===== src/rtl/dm_rx_pkg.sv =====
// Shared K-character codes, parser state encoding and saturating-increment helper
// for the RX frame parser slice.
package dm_rx_pkg;

  localparam logic [7:0] K_IDLE = 8'hBC;
  localparam logic [7:0] K_SOF  = 8'hFB;
  localparam logic [7:0] K_EOF  = 8'hFD;

  typedef enum logic [1:0] {
    HUNT = 2'd0,
    LEN  = 2'd1,
    PAY  = 2'd2,
    EOFW = 2'd3
  } state_t;

  // Increment that sticks at the all-ones value of a width-bit counter (width 1..32).
  function automatic logic [31:0] sat_inc(input logic [31:0] val, input int unsigned width);
    logic [31:0] max_v;
    max_v = 32'hFFFF_FFFF >> (32 - width);
    return (val == max_v) ? val : val + 32'd1;
  endfunction

endpackage


===== src/rtl/rx_frame_parser_if.sv =====
// Downstream payload stream from the RX frame parser; no backpressure.
interface rx_frame_parser_if;
  logic [15:0] out_data;
  logic        out_valid;
  logic        out_sof;
  logic        out_eof;
  logic        out_err;

  modport master (output out_data, out_valid, out_sof, out_eof, out_err);
  modport slave  (input  out_data, out_valid, out_sof, out_eof, out_err);
endinterface


===== src/rtl/rx_frame_stats.sv =====
// Saturating good/bad frame counters for the RX frame parser.
module rx_frame_stats
  import dm_rx_pkg::*;
#(
  parameter int CNT_W = 16
) (
  input  logic             clk,
  input  logic             rst_n,
  input  logic             inc_ok,
  input  logic             inc_err,
  output logic [CNT_W-1:0] frames_ok,
  output logic [CNT_W-1:0] frames_err
);

  logic [CNT_W-1:0] ok_q;
  logic [CNT_W-1:0] err_q;

  always_ff @(posedge clk or negedge rst_n) begin
    if (!rst_n) begin
      ok_q  <= '0;
      err_q <= '0;
    end else begin
      if (inc_ok)  ok_q  <= CNT_W'(sat_inc(32'(ok_q), CNT_W));
      if (inc_err) err_q <= CNT_W'(sat_inc(32'(err_q), CNT_W));
    end
  end

  assign frames_ok  = ok_q;
  assign frames_err = err_q;

endmodule


===== src/rtl/rx_frame_parser.sv =====
// Delimits K-character framed payloads from the transceiver, checks length and XOR checksum.
// Optional macro RX_SEQ_CHECK_EN adds SOF sequence-number continuity checking.
module rx_frame_parser
  import dm_rx_pkg::*;
#(
  parameter int MAX_LEN = 256,
  parameter int CNT_W   = 16
) (
  input  logic              rx_std_clkout,
  input  logic              rst_n,
  input  logic [15:0]       rx_parallel_data,
  input  logic [1:0]        rx_datak,
  input  logic [1:0]        rx_syncstatus,
  rx_frame_parser_if.master out_if,
  output logic [CNT_W-1:0]  frames_ok,
  output logic [CNT_W-1:0]  frames_err,
  output logic              in_frame
);

  localparam int LEN_W = $clog2(MAX_LEN + 1);

  state_t           state;
  logic [LEN_W-1:0] remain;
  logic [7:0]       csum;
  logic             first_pend;
  logic             vld_p0;
  logic             sof_p0;
  logic [15:0]      data_p0;

  logic [7:0] byte0, byte1;
  logic       locked, data_word, sof_word, eof_word, len_ok;
  logic       sof_accept, pay_accept, frame_bad;
  logic       inc_ok, inc_err;

  assign byte0      = rx_parallel_data[7:0];
  assign byte1      = rx_parallel_data[15:8];
  assign locked     = (rx_syncstatus == 2'b11);
  assign data_word  = (rx_datak == 2'b00);
  assign sof_word   = (rx_datak == 2'b01) && (byte0 == K_SOF);
  assign eof_word   = (rx_datak == 2'b01) && (byte0 == K_EOF);
  assign len_ok     = data_word && (rx_parallel_data != 16'd0) &&
                      (rx_parallel_data <= 16'(MAX_LEN));
  assign sof_accept = (state == HUNT) && locked && sof_word;
  assign pay_accept = (state == PAY) && locked && data_word;

`ifdef RX_SEQ_CHECK_EN
  logic [7:0] seq_exp;
  logic       seq_seen;
  logic       seq_bad;

  // The first SOF after reset only seeds the expectation.
  always_ff @(posedge rx_std_clkout or negedge rst_n) begin
    if (!rst_n) begin
      seq_exp  <= '0;
      seq_seen <= 1'b0;
      seq_bad  <= 1'b0;
    end else if (sof_accept) begin
      seq_bad  <= seq_seen && (byte1 != seq_exp);
      seq_exp  <= byte1 + 8'd1;
      seq_seen <= 1'b1;
    end
  end
`else
  logic seq_bad;
  assign seq_bad = 1'b0;
`endif

  assign frame_bad = !(locked && eof_word) || (byte1 != csum) || seq_bad;

  // Counter strobes are combinational so the counters move on the same edge as out_eof.
  assign inc_ok  = (state == EOFW) && !frame_bad;
  assign inc_err = ((state == LEN) && !(locked && len_ok)) ||
                   ((state == PAY) && !(locked && data_word)) ||
                   ((state == EOFW) && frame_bad);

  // Stage p0: one-word hold register, data path without reset
  always_ff @(posedge rx_std_clkout) begin
    if (pay_accept) data_p0 <= rx_parallel_data;
  end

  always_ff @(posedge rx_std_clkout or negedge rst_n) begin
    if (!rst_n) begin
      state            <= HUNT;
      remain           <= '0;
      csum             <= '0;
      first_pend       <= 1'b0;
      vld_p0           <= 1'b0;
      sof_p0           <= 1'b0;
      in_frame         <= 1'b0;
      out_if.out_data  <= '0;
      out_if.out_valid <= 1'b0;
      out_if.out_sof   <= 1'b0;
      out_if.out_eof   <= 1'b0;
      out_if.out_err   <= 1'b0;
    end else begin
      out_if.out_valid <= 1'b0;
      out_if.out_sof   <= 1'b0;
      out_if.out_eof   <= 1'b0;
      out_if.out_err   <= 1'b0;
      case (state)
        HUNT: begin
          if (sof_accept) begin
            state      <= LEN;
            in_frame   <= 1'b1;
            csum       <= '0;
            first_pend <= 1'b1;
            vld_p0     <= 1'b0;
          end
        end
        LEN: begin
          if (locked && len_ok) begin
            remain <= LEN_W'(rx_parallel_data);
            state  <= PAY;
          end else begin
            state    <= HUNT;
            in_frame <= 1'b0;
          end
        end
        PAY: begin
          if (pay_accept) begin
            if (vld_p0) begin
              out_if.out_valid <= 1'b1;
              out_if.out_data  <= data_p0;
              out_if.out_sof   <= sof_p0;
            end
            vld_p0     <= 1'b1;
            sof_p0     <= first_pend;
            first_pend <= 1'b0;
            csum       <= csum ^ byte0 ^ byte1;
            remain     <= remain - LEN_W'(1);
            if (remain == LEN_W'(1)) state <= EOFW;
          end else begin
            // Abort: flush whatever is held as a bad end of frame.
            if (vld_p0) begin
              out_if.out_valid <= 1'b1;
              out_if.out_data  <= data_p0;
              out_if.out_sof   <= sof_p0;
              out_if.out_eof   <= 1'b1;
              out_if.out_err   <= 1'b1;
            end
            vld_p0   <= 1'b0;
            state    <= HUNT;
            in_frame <= 1'b0;
          end
        end
        EOFW: begin
          out_if.out_valid <= 1'b1;
          out_if.out_data  <= data_p0;
          out_if.out_sof   <= sof_p0;
          out_if.out_eof   <= 1'b1;
          out_if.out_err   <= frame_bad;
          vld_p0           <= 1'b0;
          state            <= HUNT;
          in_frame         <= 1'b0;
        end
        default: begin
          state    <= HUNT;
          in_frame <= 1'b0;
        end
      endcase
    end
  end

  rx_frame_stats #(
    .CNT_W (CNT_W)
  ) u_stats (
    .clk        (rx_std_clkout),
    .rst_n      (rst_n),
    .inc_ok     (inc_ok),
    .inc_err    (inc_err),
    .frames_ok  (frames_ok),
    .frames_err (frames_err)
  );

endmodule


===== src/flat_wrapper.sv =====
// flat-port wrapper written by rule: the top's interface ports become plain ports
module rx_frame_parser_flat import dm_rx_pkg::*;
#(
  parameter int MAX_LEN = 256,
  parameter int CNT_W   = 16
)
  (rx_std_clkout, rst_n, rx_parallel_data, rx_datak, rx_syncstatus, frames_ok, frames_err, in_frame, out_if_out_data, out_if_out_valid, out_if_out_sof, out_if_out_eof, out_if_out_err);
  rx_frame_parser_if out_if_i ();
  input  logic rx_std_clkout;
  input  logic rst_n;
  input  logic [15:0] rx_parallel_data;
  input  logic [1:0] rx_datak;
  input  logic [1:0] rx_syncstatus;
  output logic [CNT_W-1:0] frames_ok;
  output logic [CNT_W-1:0] frames_err;
  output logic in_frame;
  output wire logic [$bits(out_if_i.out_data)-1:0] out_if_out_data;
  output wire logic [$bits(out_if_i.out_valid)-1:0] out_if_out_valid;
  output wire logic [$bits(out_if_i.out_sof)-1:0] out_if_out_sof;
  output wire logic [$bits(out_if_i.out_eof)-1:0] out_if_out_eof;
  output wire logic [$bits(out_if_i.out_err)-1:0] out_if_out_err;
  assign out_if_out_data = out_if_i.out_data;
  assign out_if_out_valid = out_if_i.out_valid;
  assign out_if_out_sof = out_if_i.out_sof;
  assign out_if_out_eof = out_if_i.out_eof;
  assign out_if_out_err = out_if_i.out_err;
  rx_frame_parser #(.MAX_LEN(MAX_LEN), .CNT_W(CNT_W)) u_core (.rx_std_clkout(rx_std_clkout), .rst_n(rst_n), .rx_parallel_data(rx_parallel_data), .rx_datak(rx_datak), .rx_syncstatus(rx_syncstatus), .out_if(out_if_i), .frames_ok(frames_ok), .frames_err(frames_err), .in_frame(in_frame));
endmodule

===== config.mk =====
export PLATFORM = asap7
export DESIGN_NAME = rx_frame_parser_flat
export DESIGN_NICKNAME = d
export VERILOG_FILES = /design/src/rtl/dm_rx_pkg.sv /design/src/rtl/rx_frame_parser_if.sv /design/src/rtl/rx_frame_stats.sv /design/src/rtl/rx_frame_parser.sv /design/src/flat_wrapper.sv
export SDC_FILE = /design/constraint.sdc
export NUM_CORES = 1
export LEC_CHECK = 0
export BUFFER_PORTS_ARGS = -buffer_cell BUFx2_ASAP7_75t_R
export CAP_MARGIN = 20
export CORE_ASPECT_RATIO = 0.5
export CORE_UTILIZATION = 35
export CORNER = BC
export DETAILED_ROUTE_END_ITERATION = 7
export PLACE_DENSITY = 0.67
export SLEW_MARGIN = 20
export SYNTH_ARGS = -nofsm -noshare
export SYNTH_HDL_FRONTEND = slang
export SYNTH_SLANG_ARGS = --single-unit

===== constraint.sdc =====
# times in ps, capacitances in fF
create_clock -name rx_std_clkout -period 240 [get_ports rx_std_clkout]
set_clock_uncertainty 5 [all_clocks]
set_input_delay 24 -clock rx_std_clkout [delete_from_list [all_inputs] [get_ports rx_std_clkout]]
set_output_delay 24 -clock rx_std_clkout [all_outputs]
set_load 10 [all_outputs]

==> results.sh, run 1 <==
export IMPL_dr_wl_m4_um=86
export IMPL_setup_violations=2
export IMPL_yosys_top_cells_area="DFFASRHQNx1 42%, DFFHQNx1 6.9%, INVx1 4.9%"
export IMPL_max_slew_margin=0.5816
export IMPL_postLayoutCoreUtil=0.4518
export IMPL_cts_tree="done"
export IMPL_cts_made_buffers=9
export IMPL_track_usage=0.06478
export IMPL_ys_seq_area_frac=0.4901
export IMPL_row_count=36
export IMPL_cp_required_ps=271
export IMPL_fin_nets=698
export IMPL_finalWeightedCongestion=0.5442
export IMPL_die_w_um=21.64
export IMPL_routed_wl_mm=1.323
export IMPL_vias_per_cell=6.388
export IMPL_ir_drop_mv=4.123
export IMPL_yosysUniqueCellTypes=38
export IMPL_num_vias=4810
export IMPL_startpoint="u_core.csum[4]"
export IMPL_layout_min_cycle_time_ps=242.5
export IMPL_arrival_ps=274
export IMPL_ios=75
export IMPL_initial_core_util=0.3545
export IMPL_yosys_warnings=1
export IMPL_dr_pass1_iters=4
export IMPL_grt_pass1_vias=4482
export IMPL_cts_sinks=91
export IMPL_cp_end_kind="flip-flop"
export IMPL_violations="negative setup slack"
export IMPL_syn_to_final_growth_pct=27.46
export IMPL_ys_ff_latch=91
export IMPL_postSynthAreaPerCell_um2=0.1484
export IMPL_drive_above_1_share=0.3774
export IMPL_ys_flop_type="DFFASRHQNx1"
export IMPL_critical_path_max_fanout=5
export IMPL_num_antenna_cells=0
export IMPL_dieArea_um2=255.9
export IMPL_htree_num_levels=3
export IMPL_worst_setup_path_start_kind="flip-flop"
export IMPL_grt_pass1_wl_mm=2.151
export IMPL_die_y_um=11.82
export IMPL_top_layer="M5"
export IMPL_dp_hpwl_um=982.2
export IMPL_root_buffer="BUFx4"
export IMPL_setup_slack_ps=-2.538
export IMPL_leakage_nw=52.73
export IMPL_powerDensity_mw_per_mm2=11160
export IMPL_syn_inst=455
export IMPL_syn_area_um2=67.54
export IMPL_hold_viol=0
export IMPL_fmax_ghz=4.123
export IMPL_clockBufferDepth=2
export IMPL_rsz0062_at_grt="yes"
export IMPL_fillers=1010
export IMPL_grt_max_degree=76
export IMPL_critPathKind="flip-flop to flip-flop"
export IMPL_hold_start="rx_parallel_data[1]"
export IMPL_synth_largest_area_cell="DFFASRHQNx1"
export IMPL_whs_ps=1.452
export IMPL_drt_m2_wl_um=547
export IMPL_r2r_start="u_core.csum[4]"
export IMPL_layout_worst_path_cycle_share=1.011
export IMPL_tightestPinTransition_ps=133.9
export IMPL_slew_viol_final=0
export IMPL_hold_path_class="input pin to flip-flop"
export IMPL_wire_per_inst_um=1.757
export IMPL_route_m3_wl_um=630
export IMPL_max_cap_viol_count=0
export IMPL_async_flop_share=0.8242
export IMPL_port_buffers=74
export IMPL_coreArea_um2=190.5
export IMPL_overflow=0
export IMPL_path_clk_slew_ps=23
export IMPL_ant_nets=0
export IMPL_status="finished, violations left"
export IMPL_drt_iter0_drc=103
export IMPL_rrSetupSlack_ps=-3
export IMPL_drc=0
export IMPL_yosysTopAreaCellShare=0.4210
export IMPL_clock_latency_ps=50
## report_power, final
group | internal [W] | switching, W | leakage [nW] | total [W]
registers | 0.000418 | 0.00000472 | 10.3 | 0.000423
clock network | 0.000220 | 0.000206 | 1.90 | 0.000426
logic | 0.0000490 | 0.0000628 | 40.5 | 0.000112
total | 0.000687 | 0.000273 | 52.7 | 0.000960
## timing repair
item | CTS | global route
gates cloned | 0 | 1
pin swaps | 8 | 7
setup buffers | 5 | 7
setup endpoints to repair | 16 | 23
hold endpoints to repair | 88 | 2
hold buffers | 21 | 2
resized for setup | 3 | 0
## final cells by class
cell class | instances | area, µm² | area share
clock buffer | 13 | 1.939 | 0.02253
clock inverter | 3 | 0.2770 | 0.003218
inverter | 76 | 3.339 | 0.03879
multi-input combinational | 268 | 29.55 | 0.3433
sequential | 91 | 33.10 | 0.3845
tap | 72 | 2.100 | 0.02439
tie | 75 | 3.281 | 0.03811
timing repair buffer | 155 | 12.50 | 0.1452
## flip-flops by register name, indices dropped and copies added, names as in the netlist, 2 cells and up
register and cells:
u_core.remain 9, u_core.u_stats.frames_err 16, u_core.state 2, u_core.data_p0 16, u_core.out_if.out_data 16, u_core.csum 8
u_core.u_stats.frames_ok 16
## synth_stat cells (all sizes together) (9+ instances only)
library cell,count
AND2,9
AND3,19
AND4,12
AO21,31
BUF,20
DFFASRHQN,75
DFFHQN,16
INV,76
NAND2,26
NOR2,27
OA21,24
OAI21,17
OR3,17
OR4,10
XNOR2,26
XOR2,14
## cell usage in the layout, fill, tap and decap left out, types with 15 or more instances in the layout
master       count
AO21x1          31
BUFx2           97
BUFx3           52
DFFASRHQNx1     75
DFFHQNx1        16
INVx1           75
NAND2x1         26
NOR2x1          27
OA21x2          24
OAI21x1         17
OR3x1           15
TIEHIx1         75
## metal layers
metal / vias to the layer above / track usage
M6: 0 / 0
M5: 0 / 0.01983
M1: 1841 / -
M7: - / 0
M2: 2660 / 0.1563
M4: 67 / 0.01675
M3: 242 / 0.1254
## metrics by stage
stage	cell area [µm²]	std cells	setup TNS, ps	setup WS [ps]	power, W
after floorplan	70.77	529	-17.97	-3.452	0.0004989
after global placement	80.93	701	-23.63	-8.231	0.0005395
after detailed placement	80.93	701	-44.29	-10.73	0.0005399
after CTS	85.23	743	0	0.04635	0.0009660
after global routing	86.08	753	-40.08	-8.102	0.0009892
final	86.08	753	-3.002	-2.538	0.0009604
## logic make-up after synthesis
family                    Yosys count  share of synthesized area
DFF                                91                     0.4901
buffers and inverters              96                    0.07470
other                               1                  0.0006477
AOI/OAI and AO/OA                  89                     0.1380
xor gates and xnor gates           40                    0.09780
and+or+nand+nor                   138                     0.1988
## critical path: stages, from the launching register on
cell,delay (ps)
DFFASRHQNx1,48
XOR2x2,30
AND4x1,23
AND5x2,29
NAND3x2,12
OR4x1,31
OR5x1,38
XNOR2x1,10
## worst paths after layout
check	end	cells after the start
worst min register to register	u_core.u_stats.frames_err[6]	1
max in group asynchronous	u_core.remain[4]	4
min in group asynchronous	u_core.u_stats.frames_err[6]	4
worst min-delay path	u_core.data_p0[1]	3
worst max-delay path	u_core.u_stats.frames_ok[14]	7
worst max register to register	u_core.u_stats.frames_ok[14]	7
No activity file was read; power rests on OpenSTA's default activity.
==> inputs of run 2 (changes only) <==
--- a/config.mk
+++ b/config.mk
@@ -6,13 +6,13 @@
 export NUM_CORES = 1
 export LEC_CHECK = 0
 export BUFFER_PORTS_ARGS = -buffer_cell BUFx2_ASAP7_75t_R
-export CAP_MARGIN = 20
+export CAP_MARGIN = 10
 export CORE_ASPECT_RATIO = 0.5
+export CORE_MARGIN = 1.2
 export CORE_UTILIZATION = 35
 export CORNER = BC
 export DETAILED_ROUTE_END_ITERATION = 7
 export PLACE_DENSITY = 0.67
-export SLEW_MARGIN = 20
 export SYNTH_ARGS = -nofsm -noshare
 export SYNTH_HDL_FRONTEND = slang
 export SYNTH_SLANG_ARGS = --single-unit
==> run 2 against run 1 <==
  * The flow still finishes with violations (negative setup slack)
  * Final cell count down 0.27%
  * Routed wire length up 4.1%
  * Worst setup slack better by 0.82 ps
  * Cell area up 0.29%
  * Core utilization rose by 1.4 points
  * Via count down 0.42%
  * Critical path type unchanged
  * Critical endpoint is now u_core.u_stats.frames_err[1]
  * Largest power group unchanged
  * Highest routed layer unchanged
==> results.sh, run 2 (synthesis gave the netlist of run 1 again) <==
export IMPL_worst_setup_path_start_kind="flip-flop"
export IMPL_row_count=35
export IMPL_cts_sinks=91
export IMPL_leakage_nw=52.74
export IMPL_dr_pass1_iters=4
export IMPL_initial_core_util=0.3646
export IMPL_hold_path_class="input pin to flip-flop"
export IMPL_routed_wl_mm=1.377
export IMPL_fmax_ghz=4.137
export IMPL_wire_per_inst_um=1.834
export IMPL_vias_per_cell=6.378
export IMPL_tns_ps=-3.953
export IMPL_dieArea_um2=269.4
export IMPL_critPathKind="flip-flop to flip-flop"
export IMPL_port_buffers=74
export IMPL_intPower_w=0.0006847
export IMPL_cp_end_kind="flip-flop"
export IMPL_final_cell_mix="99 x BUFx2, 76 x INVx1, 75 x DFFASRHQNx1, 75 x TIEHIx1, 51 x BUFx3"
export IMPL_violations="negative setup slack"
export IMPL_drc=0
export IMPL_hold_viol=0
export IMPL_slew_viol_final=0
export IMPL_die_y_um=12.22
export IMPL_tightestPinTransition_ps=76.20
export IMPL_ios=75
export IMPL_path_common_cell="OR5x1"
export IMPL_ant_nets=0
export IMPL_cts_tree="done"
export IMPL_setup_violations=4
export IMPL_fillers=954
export IMPL_track_usage=0.06417
export IMPL_layout_worst_path_cycle_share=1.007
export IMPL_root_buffer="BUFx4"
export IMPL_layout_cells_non_filler=751
export IMPL_fin_nets=698
export IMPL_pwr_share_comb=0.119
export IMPL_multiInputGateArea_um2=29.55
export IMPL_num_antenna_cells=0
export IMPL_htree_num_levels=3
export IMPL_drt_iter0_drc=113
export IMPL_dp_hpwl_mm=1.021
export IMPL_seqPwrFrac=0.436
export IMPL_regArea_um2=33.10
export IMPL_drive_above_1_share=0.3759
export IMPL_cpMaxStageDelayCell="DFFASRHQNx1"
export IMPL_postLayoutCoreUtil=0.4660
export IMPL_cp_required_ps=271
export IMPL_die_w_um=22.04
export IMPL_grt_max_degree=35
export IMPL_crit_family="simple AND/OR/NAND/NOR gates"
export IMPL_p_switching_w=0.0002852
export IMPL_clkPwrFrac=0.445
export IMPL_max_slew_margin=0.7619
export IMPL_switching_share=0.2940
export IMPL_max_cap_viol_count=0
export IMPL_status="finished, violations left"
export IMPL_finalWeightedCongestion=0.5772
export IMPL_grt_pass1_vias=4383
export IMPL_critical_path_max_fanout=5
export IMPL_dpl_cell_count=697
export IMPL_clockBufferDepth=2
export IMPL_path_depth=7
export IMPL_rsz0062_at_grt="yes"
export IMPL_clock_latency_ps=50
export IMPL_final_common_cell="BUFx2"
export IMPL_grt_pass1_wl_mm=2.252
export IMPL_crit_buf_inv=1
export IMPL_powerDensity_mw_per_mm2=11230
export IMPL_reg2regPathDepth=7
export IMPL_coreArea_um2=185.2
export IMPL_syn_to_final_growth_pct=27.83
export IMPL_num_vias=4790
export IMPL_max_stage_delay_ps=45
export IMPL_cts_made_buffers=9
export IMPL_ir_drop_mv=3.749
export IMPL_min_path_cells=3
export IMPL_critical_path_cell_chain="OR5x1, OR4x2, OR5x1, OR3x2, BUFx6f, AND3x2, XNOR2x1"
export IMPL_setup_slack_ps=-1.717
export IMPL_post_place_ws_ps=-14.02
export IMPL_layout_min_cycle_time_ps=241.7
export IMPL_arrival_ps=272
export IMPL_overflow=0
export IMPL_path_clk_slew_ps=21
## run 2: cell count changes in the layout (fill, tap and decap cells not counted)
cell,before,now
BUFx12,2,0
BUFx2,97,99
BUFx24,1,2
BUFx3,52,51
BUFx4f,1,0
CKINVDCx5p33,0,1
INVx1,75,76
INVx3,1,0
INVx5,0,1
OR2x2,5,3
OR2x6,1,2
## run 2: worst paths after layout
check,from,endpoint,slack [ps]
setup / recovery,u_core.u_stats.frames_err[3],u_core.u_stats.frames_err[1],-2
hold / removal,rx_parallel_data[6],u_core.data_p0[6],4
setup reg to reg,u_core.u_stats.frames_err[3],u_core.u_stats.frames_err[1],-2
hold reg to reg,u_core.u_stats.frames_err[7],u_core.u_stats.frames_err[7],38
max in group asynchronous,rst_n,u_core.u_stats.frames_err[0],197
min in group asynchronous,rst_n,u_core.u_stats.frames_ok[12],4
## run 2: cell type report
| cell class | count | share of cell area |
|---|---|---|
| Tap cell | 70 | 0.02364 |
| Sequential cell | 91 | 0.3834 |
| Timing Repair Buffer | 156 | 0.1454 |
| Clock buffer | 11 | 0.02077 |
| Multi-Input combinational cell | 267 | 0.3423 |
| Tie cell | 75 | 0.03800 |
| Clock inverter | 5 | 0.007769 |
| Inverter | 76 | 0.03868 |
## run 2: per-stage QoR
stage,area [µm²],hold WS [ps],total power (W)
after global routing,86.33,0.6805,0.001002
after floorplan,70.77,2.097,0.0004989
after CTS,85.70,0.04779,0.0009761
after detailed placement,80.64,28.25,0.0005413
final,86.33,3.621,0.0009699
after global placement,80.64,28.17,0.0005406
## run 2: worst register-to-register path, delay by kind of cell, from the launching register on
family | cells | stage delay (ps)
buffers and inverters | 1 | 18
XOR/XNOR | 1 | 9
flip-flops | 1 | 45
AND/OR/NAND/NOR | 5 | 151
## run 2: what timing repair did
action,CTS,global route
gates resized for setup,5,1
setup endpoints to repair,18,16
gates cloned,1,0
hold endpoints to repair,29,3
hold buffers,22,3
setup buffers,8,4
pin swaps,9,6
## run 2: power groups by stage
stage	Sequential (W)	Combinational [W]	Clock, W
after floorplan	0.000437	0.0000617	0
after global placement	0.000437	0.000103	0
after detailed placement	0.000437	0.000104	0
after CTS	0.000423	0.000113	0.000441
after global routing	0.000423	0.000121	0.000458
final	0.000423	0.000115	0.000432
## run 2: routing by layer
| layer | global-route usage | vias up | wire, µm |
|---|---|---|---|
| M7 | 0 | - | 0 |
| M6 | 0 | 0 | 0 |
| M5 | 0.01800 | 0 | 56 |
| M4 | 0.01771 | 63 | 108 |
| M3 | 0.1238 | 268 | 639 |
| M2 | 0.1540 | 2623 | 573 |
| M1 | - | 1836 | - |
==> inputs of run 3 (changes only) <==
--- a/config.mk
+++ b/config.mk
@@ -12,7 +12,9 @@
 export CORE_UTILIZATION = 35
 export CORNER = BC
 export DETAILED_ROUTE_END_ITERATION = 7
+export HOLD_SLACK_MARGIN = 2.0
 export PLACE_DENSITY = 0.67
+export REMOVE_ABC_BUFFERS = 1
 export SYNTH_ARGS = -nofsm -noshare
 export SYNTH_HDL_FRONTEND = slang
 export SYNTH_SLANG_ARGS = --single-unit
==> run 3 against run 2 <==
  * The flow still finishes with violations (negative setup slack)
  * Sequential power about the same
  * Worst hold slack better by 1.6 ps
  * Cell area down 0.22%
  * Sequential share of layout area up 0.084 points
  * Maximum frequency down 0.31%
  * Via count up 0.35%
  * Global-route usage down 0.32 points
  * Sequential cell count unchanged
  * Final cell count up 0.80%
  * Largest power group is now sequential cells
==> results.sh, run 3 (synthesis gave the netlist of run 1 again) <==
export IMPL_status="finished, violations left"
export IMPL_violations="negative setup slack"
export IMPL_layout_min_cycle_time_ps=242.5
export IMPL_die_w_um=22.04
export IMPL_layout_worst_path_cycle_share=1.010
export IMPL_rrSetupSlack_ps=-2
export IMPL_critical_path_max_fanout=5
export IMPL_clock_latency_ps=49
export IMPL_vias_per_cell=6.350
export IMPL_ant_nets=0
export IMPL_num_antenna_cells=0
export IMPL_setup_violations=2
export IMPL_fin_nets=704
export IMPL_ios=75
export IMPL_hold_viol=0
export IMPL_clockBufferDepth=2
export IMPL_overflow=0
export IMPL_port_buffers=74
export IMPL_powerDensity_mw_per_mm2=10390
export IMPL_grt_pass1_wl_mm=2.124
export IMPL_dr_pass1_iters=3
export IMPL_track_usage=0.06098
export IMPL_finalWeightedCongestion=0.5719
export IMPL_final_common_cell="BUFx2"
export IMPL_fin_total_pwr_w=0.0008952
export IMPL_cts_tree="done"
export IMPL_rsz0062_at_grt="yes"
export IMPL_initial_core_util=0.3646
export IMPL_post_place_ws_ps=-9.398
export IMPL_dieArea_um2=269.4
export IMPL_max_cap_viol_count=0
export IMPL_coreArea_um2=185.2
export IMPL_drive_above_1_share=0.3814
export IMPL_hold_path_class="input pin to flip-flop"
export IMPL_htree_num_levels=3
export IMPL_path_clk_slew_ps=21
export IMPL_dp_hpwl_mm=1.013
export IMPL_setup_slack_ps=-2.473
export IMPL_ir_drop_mv=2.795
export IMPL_final_cell_mix="102 x BUFx2, 75 x INVx1, 75 x DFFASRHQNx1, 75 x TIEHIx1, 57 x BUFx3"
export IMPL_fillers=974
export IMPL_worst_setup_path_start_kind="flip-flop"
export IMPL_grt_pass1_vias=4374
export IMPL_die_y_um=12.22
export IMPL_wire_per_inst_um=1.775
export IMPL_drc=0
export IMPL_routed_wl_mm=1.344
export IMPL_cp_required_ps=271
export IMPL_cts_sinks=91
export IMPL_cp_end_kind="flip-flop"
export IMPL_drt_iter0_drc=80
export IMPL_slew_viol_final=0
export IMPL_arrival_ps=274
export IMPL_fmax_ghz=4.124
export IMPL_syn_to_final_growth_pct=27.55
export IMPL_max_slew_margin=0.7535
export IMPL_critPathKind="flip-flop to flip-flop"
export IMPL_root_buffer="BUFx4"
export IMPL_grt_max_degree=32
export IMPL_tightestPinTransition_ps=78.87
export IMPL_num_vias=4807
export IMPL_cts_made_buffers=9
export IMPL_row_count=35
export IMPL_leakage_nw=52.33
run 3: cell types whose count changed in the layout (fill, tap and decap cells not counted), moves of 2 or more:
cell / before / now
BUFx24: 2 / 0
BUFx2: 99 / 102
BUFx3: 51 / 57
BUFx6f: 6 / 4
run 3: layout make-up:
cell class,instances,area [µm²],area share
clock buffer,12,1.400,0.01625
clock inverter,4,0.5978,0.006940
inverter,76,3.339,0.03876
multi-input combinational,267,29.45,0.3419
sequential,91,33.10,0.3842
tap,70,2.041,0.02370
tie,75,3.281,0.03808
timing repair buffer,162,12.93,0.1501
run 3: timing repair:
item	4_1_cts	5_1_grt
setup buffers	4	5
pin swaps	5	1
gates resized for setup	2	0
hold endpoints to repair	38	0
hold buffers	27	0
cloned	0	0
endpoints found under the setup margin	16	19
run 3: power breakdown:
part           total, W  internal (W)  switching [W]
Clock          0.000358      0.000154       0.000203
Sequential     0.000423      0.000418     0.00000476
Combinational  0.000114     0.0000508      0.0000636
Total          0.000895      0.000623       0.000272
run 3: worst max-delay path: stages, from the launching register on:
cell and delay, ps:
DFFASRHQNx1 50, XOR2x2 29, AND4x1 25, AND5x2 29
NAND3x2 12, OR4x1 31, OR5x1 37, XNOR2x1 10
run 3: metrics by stage:
step / instance area [µm²] / setup TNS [ps] / hold slack [ps] / cells / util
after floorplan: 69.07 / -3814 / 2.097 / 509 / -
after global placement: 81.28 / -33.22 / 31.95 / 705 / 0.4388
after detailed placement: 81.28 / -48.42 / 32.87 / 705 / 0.4388
after CTS: 85.70 / 0 / 2.943 / 752 / 0.4627
after global routing: 86.14 / -27.95 / 3.868 / 757 / 0.4650
final: 86.14 / -3.192 / 5.191 / 757 / 0.4650
run 3: final timing paths:
check / startpoint / endpoint / cells past startpoint
hold reg to reg: u_core.csum[2] / u_core.csum[2] / 1
min in group asynchronous: rst_n / u_core.u_stats.frames_err[12] / 4
max in group asynchronous: rst_n / u_core.u_stats.frames_ok[10] / 4
setup / recovery: u_core.csum[2] / u_core.u_stats.frames_ok[14] / 7
hold / removal: rx_parallel_data[6] / u_core.data_p0[6] / 3
setup reg to reg: u_core.csum[2] / u_core.u_stats.frames_ok[14] / 7
run 3: layer usage:
metal,part of all wire,vias to the layer above,track usage,routed length [µm]
M1,-,1848,-,-
M2,0.41,2661,0.1432,555
M3,0.47,228,0.1176,638
M4,0.063,70,0.01670,84
M5,0.048,0,0.02106,65
M6,0,0,0,0
M7,0,-,0,0
